Note: the PDK is modified. The flow below ran on IHP SG13G2 with a modified .lib file, in which the cells' delays, pin capacitances and power were randomly rescaled. The results are therefore not those of the original IHP SG13G2. The other PDK files (.lef, .gds, wire RC) are unchanged.

[src/rtl/addsub_arbiter.sv]
// Two-requester arbiter sharing one 16-bit add/subtract unit.
// Round-robin on contention; a grant is followed one cycle later by done and result.

module addsub16bit (
  input  logic [15:0] a,
  input  logic [15:0] b,
  input  logic        sub,
  output logic [15:0] sum,
  output logic        ovf
);

  logic [15:0] b_eff;

  // Subtract as a + ~b + 1; the carry out of bit 15 is dropped by the 16-bit sum.
  always_comb begin
    b_eff = b ^ {16{sub}};
    sum   = a + b_eff + {15'd0, sub};
    ovf   = (a[15] == (b[15] ^ sub)) && (sum[15] != a[15]);
  end

endmodule

// state | meaning
// IDLE  | waiting for a request; arbitrates and captures operands on a request
// BUSY  | operands held in op registers; result and done registered at next edge
module addsub_arbiter (
  input  logic        clk,
  input  logic        rst,
  input  logic        req0,
  input  logic [15:0] in1_0,
  input  logic [15:0] in2_0,
  input  logic        sub0,
  input  logic        req1,
  input  logic [15:0] in1_1,
  input  logic [15:0] in2_1,
  input  logic        sub1,
  output logic        gnt0,
  output logic        gnt1,
  output logic        done0,
  output logic        done1,
  output logic [15:0] s,
  output logic        ovf
);

  typedef enum logic {IDLE = 1'b0, BUSY = 1'b1} state_t;

  state_t      state;
  state_t      state_nxt;
  logic        prio;
  logic        owner;
  logic [15:0] op_a;
  logic [15:0] op_b;
  logic        op_sub;
  logic        any_req;
  logic        winner;
  logic        grant;
  logic        gnt0_nxt;
  logic        gnt1_nxt;
  logic        done0_nxt;
  logic        done1_nxt;
  logic [15:0] add_sum;
  logic        add_ovf;

  addsub16bit u_addsub (
    .a   (op_a),
    .b   (op_b),
    .sub (op_sub),
    .sum (add_sum),
    .ovf (add_ovf)
  );

  always_ff @(posedge clk or posedge rst) begin
    if (rst) state <= IDLE;
    else     state <= state_nxt;
  end

  always_comb begin
    state_nxt = state;
    case (state)
      IDLE:    if (any_req) state_nxt = BUSY;
      BUSY:    state_nxt = IDLE;
      default: state_nxt = IDLE;
    endcase
  end

  always_comb begin
    any_req   = req0 | req1;
    winner    = (req0 && req1) ? prio : req1;
    grant     = (state == IDLE) && any_req;
    gnt0_nxt  = grant && !winner;
    gnt1_nxt  = grant && winner;
    done0_nxt = (state == BUSY) && !owner;
    done1_nxt = (state == BUSY) && owner;
  end

  always_ff @(posedge clk or posedge rst) begin
    if (rst) begin
      prio   <= 1'b0;
      owner  <= 1'b0;
      op_a   <= 16'h0000;
      op_b   <= 16'h0000;
      op_sub <= 1'b0;
      gnt0   <= 1'b0;
      gnt1   <= 1'b0;
      done0  <= 1'b0;
      done1  <= 1'b0;
      s      <= 16'h0000;
      ovf    <= 1'b0;
    end else begin
      gnt0  <= gnt0_nxt;
      gnt1  <= gnt1_nxt;
      done0 <= done0_nxt;
      done1 <= done1_nxt;
      if (grant) begin
        owner  <= winner;
        prio   <= ~winner;
        op_a   <= winner ? in1_1 : in1_0;
        op_b   <= winner ? in2_1 : in2_0;
        op_sub <= winner ? sub1 : sub0;
      end
      if (state == BUSY) begin
        s   <= add_sum;
        ovf <= add_ovf;
      end
    end
  end

endmodule
[config.mk]
export PLATFORM = ihp-sg13g2
export DESIGN_NAME = addsub_arbiter
export DESIGN_NICKNAME = d
export VERILOG_FILES = /design/src/rtl/addsub_arbiter.sv
export SDC_FILE = /design/constraint.sdc
export NUM_CORES = 1
export LEC_CHECK = 0
export ABC_CLOCK_PERIOD_IN_PS = 4600
export BUFFER_PORTS_ARGS = -buffer_cell sg13g2_buf_2
export CORE_MARGIN = 35
export CORE_UTILIZATION = 30
export DETAILED_ROUTE_END_ITERATION = 8
export LIB_FILES = /design/modified/sg13g2_stdcell_typ_1p20V_25C.lib
export MAX_ROUTING_LAYER = Metal4
export PLACE_DENSITY_LB_ADDON = 0.2
export SKIP_LAST_GASP = 1
export SYNTH_ARGS = -nofsm -noshare
export SYNTH_HDL_FRONTEND = slang
export SYNTH_SLANG_ARGS = --single-unit
[constraint.sdc]
create_clock -name clk -period 4.6 [get_ports clk]
set_input_delay 0.23 -clock clk [delete_from_list [all_inputs] [get_ports clk]]
set_output_delay 0.23 -clock clk [all_outputs]
set_load 0.05 [all_outputs]
[ihp-sg13g2_excerpts/config.mk]
# Excerpt of ihp-sg13g2/config.mk
# The design's config.mk overrides what is set with ?=.
export DONT_USE_CELLS += \
sg13g2_lgcp_1 \
sg13g2_sighold \
sg13g2_slgcp_1 \
sg13g2_dfrbp_2
export CORE_MARGIN ?= 17.5
export PLACE_DENSITY ?= 0.65
export MIN_ROUTING_LAYER    ?= Metal2
export MAX_ROUTING_LAYER    ?= Metal5
[ihp-sg13g2_excerpts/tech.lef]
# Excerpt of ihp-sg13g2/lef/sg13g2_tech.lef
LAYER Metal2
  TYPE ROUTING ;
  DIRECTION VERTICAL ;
  PITCH 0.48 ;
  WIDTH 0.20 ;
END Metal2
LAYER Metal3
  TYPE ROUTING ;
  DIRECTION HORIZONTAL ;
  PITCH 0.42 ;
  WIDTH 0.20 ;
END Metal3
LAYER Metal4
  TYPE ROUTING ;
  DIRECTION VERTICAL ;
  PITCH 0.48 ;
  WIDTH 0.20 ;
END Metal4
LAYER Metal5
  TYPE ROUTING ;
  DIRECTION HORIZONTAL ;
  PITCH 0.42 ;
  WIDTH 0.20 ;
END Metal5
# Excerpt of ihp-sg13g2/lef/sg13g2_stdcell.lef
SITE CoreSite
  CLASS CORE ;
  SIZE 0.48 BY 3.78 ;
END CoreSite
[ihp-sg13g2_excerpts/setRC.tcl]
# Excerpt of ihp-sg13g2/setRC.tcl
# Resistance in kohm and capacitance in pF, per um of wire. Final timing uses extracted values instead.
set_layer_rc -layer Metal2 -resistance 2.53519E-03 -capacitance 1.69121E-04
set_layer_rc -layer Metal3 -resistance 1.54329E-03 -capacitance 1.82832E-04
set_layer_rc -layer Metal4 -resistance 6.31424E-04 -capacitance 1.66454E-04
set_layer_rc -layer Metal5 -resistance 6.84051E-04 -capacitance 8.57431E-05
set_wire_rc -signal -resistance 2.07259E-03 -capacitance 1.73072E-04
set_wire_rc -clock -resistance 2.48603E-03 -capacitance 1.44812E-04
[ihp-sg13g2_excerpts/modified/cells.lib]
/* modified .lib: these are not the original PDK's values */
/* Excerpt of the modified library that the flow read. It holds, for a selection of cell families,
   the type with the most instances after synthesis. Some cells of the worst setup path after layout
   are included. Some of that path's arcs have their delay table, with only the index points near
   the path's slews and loads. Where several tables fit an arc's edges, the slowest sets its delay;
   tables that set no delay on this path are left out. Further tables are examples, with their first
   few index points only. Everything else is left out. */
/* /design/modified/sg13g2_stdcell_typ_1p20V_25C.lib (modified) */
library (sg13g2_stdcell_typ_1p20V_25C) {
  delay_model : table_lookup;
  capacitive_load_unit (1,pf);
  leakage_power_unit : "1pW";
  time_unit : "1ns";
  voltage_unit : "1V";
  nom_voltage : 1.2;
  power_lut_template (POWER_7x7ds1) {
    variable_1 : input_transition_time;
    variable_2 : total_output_net_capacitance;
  }
  lu_table_template (TIMING_DELAY_7x7ds1) {
    variable_1 : input_net_transition;
    variable_2 : total_output_net_capacitance;
  }
  power_lut_template (passive_POWER_7x1ds1) {
    variable_1 : input_transition_time;
  }
  cell (sg13g2_a221oi_1) {
    area : 14.5152;
    pin (Y) {
      direction : "output";
      function : "!((A1*A2)+(B1*B2)+C1)";
      timing () {
        related_pin : "B1";
        timing_sense : negative_unate;
        timing_type : combinational;
        when : "(A1 * !A2 * B2 * !C1)";
        cell_rise (TIMING_DELAY_7x7ds1) {
          index_1 ("0.0186, 0.0966");
          index_2 ("0.0234, 0.039");
          values ( \
            "0.319931, 0.46849", \
            "0.352026, 0.50123" \
          );
        }
      }
    }
    pin (A1) {
      direction : "input";
      capacitance : 0.00296655;
    }
    pin (A2) {
      direction : "input";
      capacitance : 0.00300247;
    }
    pin (B1) {
      direction : "input";
      capacitance : 0.00292453;
    }
    pin (B2) {
      direction : "input";
      capacitance : 0.00302059;
    }
    pin (C1) {
      direction : "input";
      capacitance : 0.0028559;
    }
  }
  cell (sg13g2_a22oi_1) {
    area : 10.8486;
    cell_leakage_power : 76.3758;
    pin (Y) {
      direction : "output";
      function : "!((A1*A2)+(B1*B2))";
    }
    pin (A1) {
      direction : "input";
      capacitance : 0.00310361;
    }
    pin (A2) {
      direction : "input";
      capacitance : 0.00309569;
    }
    pin (B1) {
      direction : "input";
      capacitance : 0.00303787;
    }
    pin (B2) {
      direction : "input";
      capacitance : 0.00301539;
    }
  }
  cell (sg13g2_and2_1) {
    area : 9.072;
    cell_leakage_power : 108.712;
    pin (X) {
      direction : "output";
      function : "(A*B)";
    }
    pin (A) {
      direction : "input";
      capacitance : 0.00221203;
    }
    pin (B) {
      direction : "input";
      capacitance : 0.00220642;
    }
  }
  cell (sg13g2_and4_1) {
    area : 14.5152;
    pin (X) {
      direction : "output";
      function : "(A*B*C*D)";
      timing () {
        related_pin : "D";
        timing_sense : positive_unate;
        timing_type : combinational;
        cell_fall (TIMING_DELAY_7x7ds1) {
          index_1 ("0.0186, 0.0966");
          index_2 ("0.001, 0.0234");
          values ( \
            "0.052859, 0.094689", \
            "0.0807996, 0.122974" \
          );
        }
      }
    }
    pin (A) {
      direction : "input";
      capacitance : 0.0020617;
    }
    pin (B) {
      direction : "input";
      capacitance : 0.00217134;
    }
    pin (C) {
      direction : "input";
      capacitance : 0.00216734;
    }
    pin (D) {
      direction : "input";
      capacitance : 0.00217426;
    }
  }
  cell (sg13g2_buf_1) {
    area : 7.2576;
    cell_leakage_power : 97.079;
    pin (X) {
      direction : "output";
      function : "A";
      timing () {
        related_pin : "A";
        timing_sense : positive_unate;
        timing_type : combinational;
        cell_rise (TIMING_DELAY_7x7ds1) {
          index_1 ("0.0186, 0.0966, 0.174, 0.3294");
          index_2 ("0.001, 0.0234, 0.039, 0.0648, 0.108");
          values ( \
            "0.054671, 0.126847, 0.17478, 0.253901, 0.386066", \
            "0.0912717, 0.164151, 0.212163, 0.291159, 0.423526", \
            "0.114167, 0.187857, 0.235777, 0.314907, 0.447097", \
            "0.146199, 0.222974, 0.270805, 0.349577, 0.481612" \
          );
        }
      }
    }
    pin (A) {
      direction : "input";
      capacitance : 0.00210495;
    }
  }
  cell (sg13g2_dfrbpq_1) {
    area : 48.9888;
    cell_leakage_power : 362.466;
    pin (Q) {
      direction : "output";
      function : "IQ";
      timing () {
        related_pin : "CLK";
        timing_sense : non_unate;
        timing_type : rising_edge;
        cell_rise (TIMING_DELAY_7x7ds1) {
          index_1 ("0.0186, 0.0966");
          index_2 ("0.001, 0.0234");
          values ( \
            "0.12036, 0.170598", \
            "0.14929, 0.199971" \
          );
        }
      }
    }
    pin (CLK) {
      direction : "input";
      capacitance : 0.00290816;
      internal_power () {
        rise_power (passive_POWER_7x1ds1) {
          index_1 ("0.0186, 0.0966");
          values ( \
            "0.00673855, 0.0065029" \
          );
        }
      }
    }
    pin (D) {
      direction : "input";
      capacitance : 0.0014906;
    }
    pin (RESET_B) {
      direction : "input";
      capacitance : 0.00534099;
    }
    ff (IQ,IQN) {
      clear : "RESET_B'";
      clocked_on : "CLK";
      next_state : "D";
    }
  }
  cell (sg13g2_inv_1) {
    area : 5.4432;
    cell_leakage_power : 56.0728;
    pin (Y) {
      direction : "output";
      function : "!(A)";
      timing () {
        related_pin : "A";
        timing_sense : negative_unate;
        timing_type : combinational;
        cell_rise (TIMING_DELAY_7x7ds1) {
          index_1 ("0.0186, 0.0966");
          index_2 ("0.001, 0.0234");
          values ( \
            "0.0189195, 0.0781051", \
            "0.0366467, 0.117189" \
          );
        }
      }
    }
    pin (A) {
      direction : "input";
      capacitance : 0.00312552;
    }
  }
  cell (sg13g2_mux2_1) {
    area : 18.144;
    cell_leakage_power : 177.364;
    pin (X) {
      direction : "output";
      function : "(!S*A0)+(S*A1)";
      timing () {
        related_pin : "S";
        timing_sense : negative_unate;
        timing_type : combinational;
        when : "(A0 * !A1)";
        cell_fall (TIMING_DELAY_7x7ds1) {
          index_1 ("0.0966, 0.174");
          index_2 ("0.001, 0.0234, 0.039");
          values ( \
            "0.180592, 0.249897, 0.287958", \
            "0.202929, 0.272111, 0.310329" \
          );
        }
      }
    }
    pin (A0) {
      direction : "input";
      capacitance : 0.00255811;
    }
    pin (A1) {
      direction : "input";
      capacitance : 0.00265384;
    }
    pin (S) {
      direction : "input";
      capacitance : 0.00464629;
    }
  }
  cell (sg13g2_nand2_1) {
    area : 7.2576;
    cell_leakage_power : 70.6837;
    pin (Y) {
      direction : "output";
      function : "!(A*B)";
    }
    pin (A) {
      direction : "input";
      capacitance : 0.0024819;
    }
    pin (B) {
      direction : "input";
      capacitance : 0.00256118;
    }
  }
  cell (sg13g2_nand2b_1) {
    area : 9.072;
    pin (Y) {
      direction : "output";
      function : "!(!A_N*B)";
      timing () {
        related_pin : "B";
        timing_sense : negative_unate;
        timing_type : combinational;
        cell_fall (TIMING_DELAY_7x7ds1) {
          index_1 ("0.0966, 0.174");
          index_2 ("0.001, 0.0234, 0.039");
          values ( \
            "0.041595, 0.114217, 0.158336", \
            "0.0512896, 0.135205, 0.181523" \
          );
        }
      }
    }
    pin (A_N) {
      direction : "input";
      capacitance : 0.00192827;
    }
    pin (B) {
      direction : "input";
      capacitance : 0.00260182;
    }
  }
  cell (sg13g2_nor2_1) {
    area : 7.2576;
    cell_leakage_power : 48.9249;
    pin (Y) {
      direction : "output";
      function : "!(A+B)";
      timing () {
        related_pin : "A";
        timing_sense : negative_unate;
        timing_type : combinational;
        cell_rise (TIMING_DELAY_7x7ds1) {
          index_1 ("0.0186, 0.0966");
          index_2 ("0.001, 0.0234");
          values ( \
            "0.0318804, 0.131417", \
            "0.0498641, 0.15507" \
          );
        }
      }
    }
    pin (A) {
      direction : "input";
      capacitance : 0.00374004;
    }
    pin (B) {
      direction : "input";
      capacitance : 0.00359044;
    }
  }
  cell (sg13g2_o21ai_1) {
    area : 9.072;
    cell_leakage_power : 127.906;
    pin (Y) {
      direction : "output";
      function : "!((A1+A2)*B1)";
      timing () {
        related_pin : "A2";
        timing_sense : negative_unate;
        timing_type : combinational;
        cell_fall (TIMING_DELAY_7x7ds1) {
          index_1 ("0.0186, 0.0966");
          index_2 ("0.001, 0.0234, 0.039");
          values ( \
            "0.0287054, 0.0975813, 0.144438", \
            "0.0456729, 0.123181, 0.170643" \
          );
        }
      }
      internal_power () {
        related_pin : "B1";
        rise_power (POWER_7x7ds1) {
          index_1 ("0.0186, 0.0966");
          index_2 ("0.001, 0.0234");
          values ( \
            "0.00108747, 0.00141724", \
            "0.000988987, 0.00126568" \
          );
        }
      }
    }
    pin (A1) {
      direction : "input";
      capacitance : 0.00401214;
    }
    pin (A2) {
      direction : "input";
      capacitance : 0.00397531;
    }
    pin (B1) {
      direction : "input";
      capacitance : 0.00381946;
    }
  }
  cell (sg13g2_or2_1) {
    area : 9.072;
    cell_leakage_power : 135.576;
    pin (X) {
      direction : "output";
      function : "(A+B)";
      timing () {
        related_pin : "A";
        timing_sense : positive_unate;
        timing_type : combinational;
        cell_rise (TIMING_DELAY_7x7ds1) {
          index_1 ("0.0186, 0.0966");
          index_2 ("0.001, 0.0234, 0.039");
          values ( \
            "0.038893, 0.0844153, 0.114384", \
            "0.064536, 0.110419, 0.140425" \
          );
        }
      }
    }
    pin (A) {
      direction : "input";
      capacitance : 0.00325875;
    }
    pin (B) {
      direction : "input";
      capacitance : 0.0030322;
    }
  }
  cell (sg13g2_xnor2_1) {
    area : 14.5152;
    cell_leakage_power : 148.023;
    pin (Y) {
      direction : "output";
      function : "!(A^B)";
      timing () {
        related_pin : "A";
        timing_sense : non_unate;
        timing_type : combinational;
        cell_rise (TIMING_DELAY_7x7ds1) {
          index_1 ("0.0186, 0.0966, 0.174");
          index_2 ("0.001, 0.0234, 0.039");
          values ( \
            "0.0467806, 0.160317, 0.237658", \
            "0.0704665, 0.187981, 0.265636", \
            "0.0851806, 0.211876, 0.290201" \
          );
        }
      }
      internal_power () {
        related_pin : "B";
        rise_power (POWER_7x7ds1) {
          index_1 ("0.0186, 0.0966");
          index_2 ("0.001, 0.0234, 0.039");
          values ( \
            "0.00453416, 0.00451531, 0.00441244", \
            "0.00434196, 0.00443182, 0.00440998" \
          );
        }
      }
    }
    pin (A) {
      direction : "input";
      capacitance : 0.00494718;
    }
    pin (B) {
      direction : "input";
      capacitance : 0.00447771;
    }
  }
}
# results with the modified .lib
# The excerpt's cells in the synthesized netlist
[synth_cells_by_type]
columns = ["lib_cell", "n", "area_um2"]
rows = [
  ["o21ai_1", 64, 580.6],
  ["dfrbpq_1", 57, 2792.4],
  ["a22oi_1", 39, 423.1],
  ["nor2_1", 38, 275.8],
  ["inv_1", 36, 196.0],
  ["xnor2_1", 33, 479.0],
  ["nand2_1", 32, 232.2],
  ["buf_1", 25, 181.4],
  ["mux2_1", 21, 381.0],
  ["a221oi_1", 12, 174.2],
  ["and2_1", 12, 108.9],
  ["nand2b_1", 10, 90.7],
  ["or2_1", 4, 36.3],
  ["and4_1", 3, 43.5],
  ["types not in the excerpt (16)", 122, 1395.3],
  ["all cells", 508, 7390.4],
]

# Slew, load and delay along the final worst setup path
# With extracted wires. A load is pins plus wire; the timer also models wire resistance, so a delay can differ from the table's value at that load.
[layout_launch]
kind = "reg-to-reg"
launch_clk_at_ns = 0.3149
[layout_path_arcs]
columns = ["lib_cell", "arc", "edges", "wire_delay_in_ns", "input_slew_ns", "fanout", "load_cap_pF", "cell_delay_ns"]
rows = [
  ["dfrbpq_1", "CLK->Q", "rise->rise", 0.0000, 0.0303, 6, 0.0234, 0.1747],
  ["buf_1", "A->X", "rise->rise", 0.0000, 0.0777, 8, 0.0402, 0.2066],
  ["buf_1", "A->X", "rise->rise", 0.0005, 0.1858, 8, 0.0387, 0.2373],
  ["buf_1", "A->X", "rise->rise", 0.0006, 0.1799, 8, 0.0338, 0.2208],
  ["buf_1", "A->X", "rise->rise", 0.0004, 0.1583, 5, 0.0205, 0.1735],
  ["mux2_2", "A0->X", "rise->rise", 0.0002, 0.1016, 1, 0.0051, 0.1434],
  ["o21ai_1", "A2->Y", "rise->fall", 0.0000, 0.0426, 1, 0.0040, 0.0434],
  ["a21oi_1", "B1->Y", "fall->rise", 0.0000, 0.0358, 3, 0.0165, 0.1555],
  ["nand2b_1", "B->Y", "rise->fall", 0.0001, 0.1716, 1, 0.0037, 0.0610],
  ["and4_1", "D->X", "fall->fall", 0.0000, 0.0352, 1, 0.0038, 0.0641],
  ["a221oi_1", "B1->Y", "fall->rise", 0.0000, 0.0191, 6, 0.0262, 0.3466],
  ["nand2b_2", "A_N->Y", "rise->rise", 0.0006, 0.4104, 3, 0.0140, 0.1414],
  ["a221oi_1", "B2->Y", "rise->fall", 0.0002, 0.0394, 1, 0.0057, 0.0845],
  ["o21ai_1", "A2->Y", "fall->rise", 0.0000, 0.0958, 2, 0.0179, 0.1540],
  ["mux2_1", "S->X", "rise->fall", 0.0003, 0.1514, 1, 0.0048, 0.2080],
  ["a21o_1", "B1->X", "fall->fall", 0.0000, 0.0413, 1, 0.0025, 0.1122],
]
[layout_capture]
t_arrival_ns = 2.8452
required_time_ns = 4.8282
path_slack_ns = 1.9829

# results with the modified .lib
==> flow_metrics.py <==
metrics = {
    "status": {
        "status": "finished, violations left",
        "violations": "fanout limit",
    },
    "route": {
        "avgViaCountPerCell": 6.08,
        "wl_per_cell_um": 30.9,
        "metal3WireLength_um": 8970,
        "wl_metal4_um": 176,
        "firstDrtPassIters": 4,
        "drt-total-wl_um": 19200,
        "vias": 3775,
        "drt-metal2-wl_um": 10000,
        "detail_route.iter0.violations": 210,
        "ant_nets": 0,
        "drc_errors": 0,
    },
    "floorplanning": {
        "io-pin-count": 91,
        "num_tap_cells": 0,
        "dieArea_um2": 51500,
        "die_h_um": 227,
        "rows": 40,
        "die_w_um": 227,
        "coreArea_um2": 23700,
        "initial_utilization_pct": 31.2,
    },
    "worst_hold_path": {
        "hold_end": "op_a[2]",
        "hold_class": "in2reg",
        "hp-start": "in1_1[2]",
        "holdPathStages": 3,
    },
    "synthesis": {
        "ys_ff_latch": 57,
        "netlist_area_um2": 7390,
        "seq_area_frac_synth_pct": 37.8,
        "post-synth-top-area-cell": "dfrbpq_1",
        "yosys_warnings": 1,
        "synthesis.nets": 578,
        "postSynthAreaPerCell_um2": 14.6,
        "ys_types": 30,
        "synthCells": 508,
        "yosys-top-cells-area": "dfrbpq_1 38%, o21ai_1 7.9%, xnor2_1 6.5%",
        "synth_top_area_share_pct": 37.8,
    },
    "clocking": {
        "cts.htree.levels": 4,
        "cts_tree": "done",
        "cts_buffer_depth": 2,
        "cts_sinks": 57,
        "cts-root-buf": "buf_8",
        "postCtsSetupBuffers": 0,
        "cts-hold-fix-buffers": 0,
        "cts_resized": 0,
        "clk_pin_slew_worst_paths_ns": 0.03,
        "cts_buffers": 17,
        "clkLatencyLatePin_ns": 0.32,
    },
    "timing": {
        "fin_crit_ns": 2.62,
        "drv_fanout": 1,
        "slew_viol_final": 0,
        "whs_ns": 0.100,
        "tightest_slew_ns": 0.410,
        "rsz0062_at_grt": "false",
        "setup_viol": 0,
        "fin_skew_ns": 0.00876,
        "hold_viol": 0,
        "max_freq_mhz": 382,
        "tns_ns": 0,
        "slew_headroom_pct": 83.6,
        "period_share_pct": 56.9,
    },
    "global_route": {
        "overflow": 0,
        "grt_pass1_wl_um": 28400,
        "gr-usage-all-layers_pct": 6.80,
        "grt_start_max_net_pins": 17,
        "grt_pass1_vias": 3988,
        "antenna_found_initial": 0,
    },
    "setup_path": {
        "end_kind": "register",
        "regToRegEndpoint": "ovf",
        "r2r-start": "op_sub",
        "required_ns": 4.83,
        "crit_fanout": 8,
        "critical_path_arrival_ns": 2.85,
        "reg2reg_depth": 15,
        "r2r_slack_ns": 1.98,
        "path_class": "reg2reg",
        "cp-start-kind": "register",
    },
    "finish": {
        "area_growth_pct": 19.1,
        "num-nets-final": 686,
        "final_cell_area_um2": 8810,
        "nFillCells": 1572,
        "finalNonFillerCells": 621,
        "num_antenna_cells": 0,
        "layout_common_cells": "90 x buf_2, 64 x o21ai_1, 57 x dfrbpq_1",
        "drive_gt1_share_pct": 18.4,
        "final_common_cell": "buf_2",
    },
    "power_and_ir_drop": {
        "powerDensity_nw_per_um2": 243,
        "irDropWorstVdd_v": 0.00304,
        "p_leak_uw": 0.818,
    },
    "placed_design": {
        "place_area_um2": 8020,
        "dp_hpwl_um": 15800,
        "place_inst": 597,
        "port_buffers": 90,
        "finalWeightedCongestion": 0.646,
    },
    "job": {
        "drv_cap": 0,
    },
}
-- power by group --
group / total, uW / switching, uW / internal (uW)
registers: 609 / 79.7 / 529
logic: 848 / 566 / 282
clock network: 679 / 197 / 482
-- critical path: stages (launching register included) --
cell and delay, ns:
dfrbpq_1 0.17, buf_1 0.21, buf_1 0.24, buf_1 0.22, buf_1 0.17, mux2_2 0.14, o21ai_1 0.04, a21oi_1 0.16
nand2b_1 0.06, and4_1 0.06, a221oi_1 0.35, nand2b_2 0.14, a221oi_1 0.08, o21ai_1 0.15, mux2_1 0.21, a21o_1 0.11
-- final cells by class --
cell class	instances	area, um^2	area share (%)
timing repair buffer	134	1140	12.9
multi-input combinational	367	3870	44.0
clock inverter	7	38.1	0.433
sequential	57	2790	31.7
clock buffer	17	749	8.51
inverter	39	218	2.47
-- Yosys cell counts (all sizes together) --
library cell / number
nand4: 4
xnor2: 33
or2: 6
buf: 45
nand3: 15
a221oi: 12
nand2: 32
inv: 39
and4: 3
a21o: 12
nor4: 2
nor2: 38
a22oi: 39
nand2b: 11
and2: 12
o21ai: 64
mux2: 22
nor2b: 10
dfrbpq: 57
a21oi: 24
xor2: 11
and3: 4
nor3: 13
-- cells by family (layout without fill, tap and decap cells) --
kind of cell / count (synthesis) / after routing / share of synthesized area (%)
xor gates and xnor gates: 44 / 44 / 8.64
and+or+nand+nor: 150 / 150 / 17.4
muxes: 22 / 22 / 5.43
buffers and inverters: 84 / 197 / 9.82
AOI/OAI and AO/OA: 151 / 151 / 20.9
DFF: 57 / 57 / 37.8
-- per-layer routing --
layer   vias to the layer above  track usage [%]  part of all wire [%]
Metal5                        -                -                     0
Metal4                        0                0                  0.92
Metal3                       37             8.33                    47
Metal2                     1720             11.7                    52
Metal1                     2018                -                     -
-- sequential cells by signal, indices dropped and copies added (netlist names) --
signal / count
done1: 1
op_b: 16
op_a: 16
op_sub: 1
s: 16
gnt1: 1
gnt0: 1
ovf: 1
owner: 1
done0: 1
state: 1
prio: 1
-- worst max-delay path by stage --
stage,start,endpoint,slack [ns]
after CTS,op_sub,ovf,1.99
after global routing,op_sub,ovf,1.75
after global placement,op_sub,ovf,2.11
after detailed placement,op_sub,ovf,2.00
final,op_sub,ovf,1.98
after floorplan,op_sub,ovf,2.88
-- through the flow --
stage               worst slack (ns)  power [uW]  util (%)
global route                    1.75        2290      37.2
finish                          1.98        2140      37.2
floorplan                       2.88        1260         -
CTS                             1.99        2170      37.2
global placement                2.11        1460      33.9
detailed placement              2.00        1470      33.9
(Power assumes the default switching activity.)
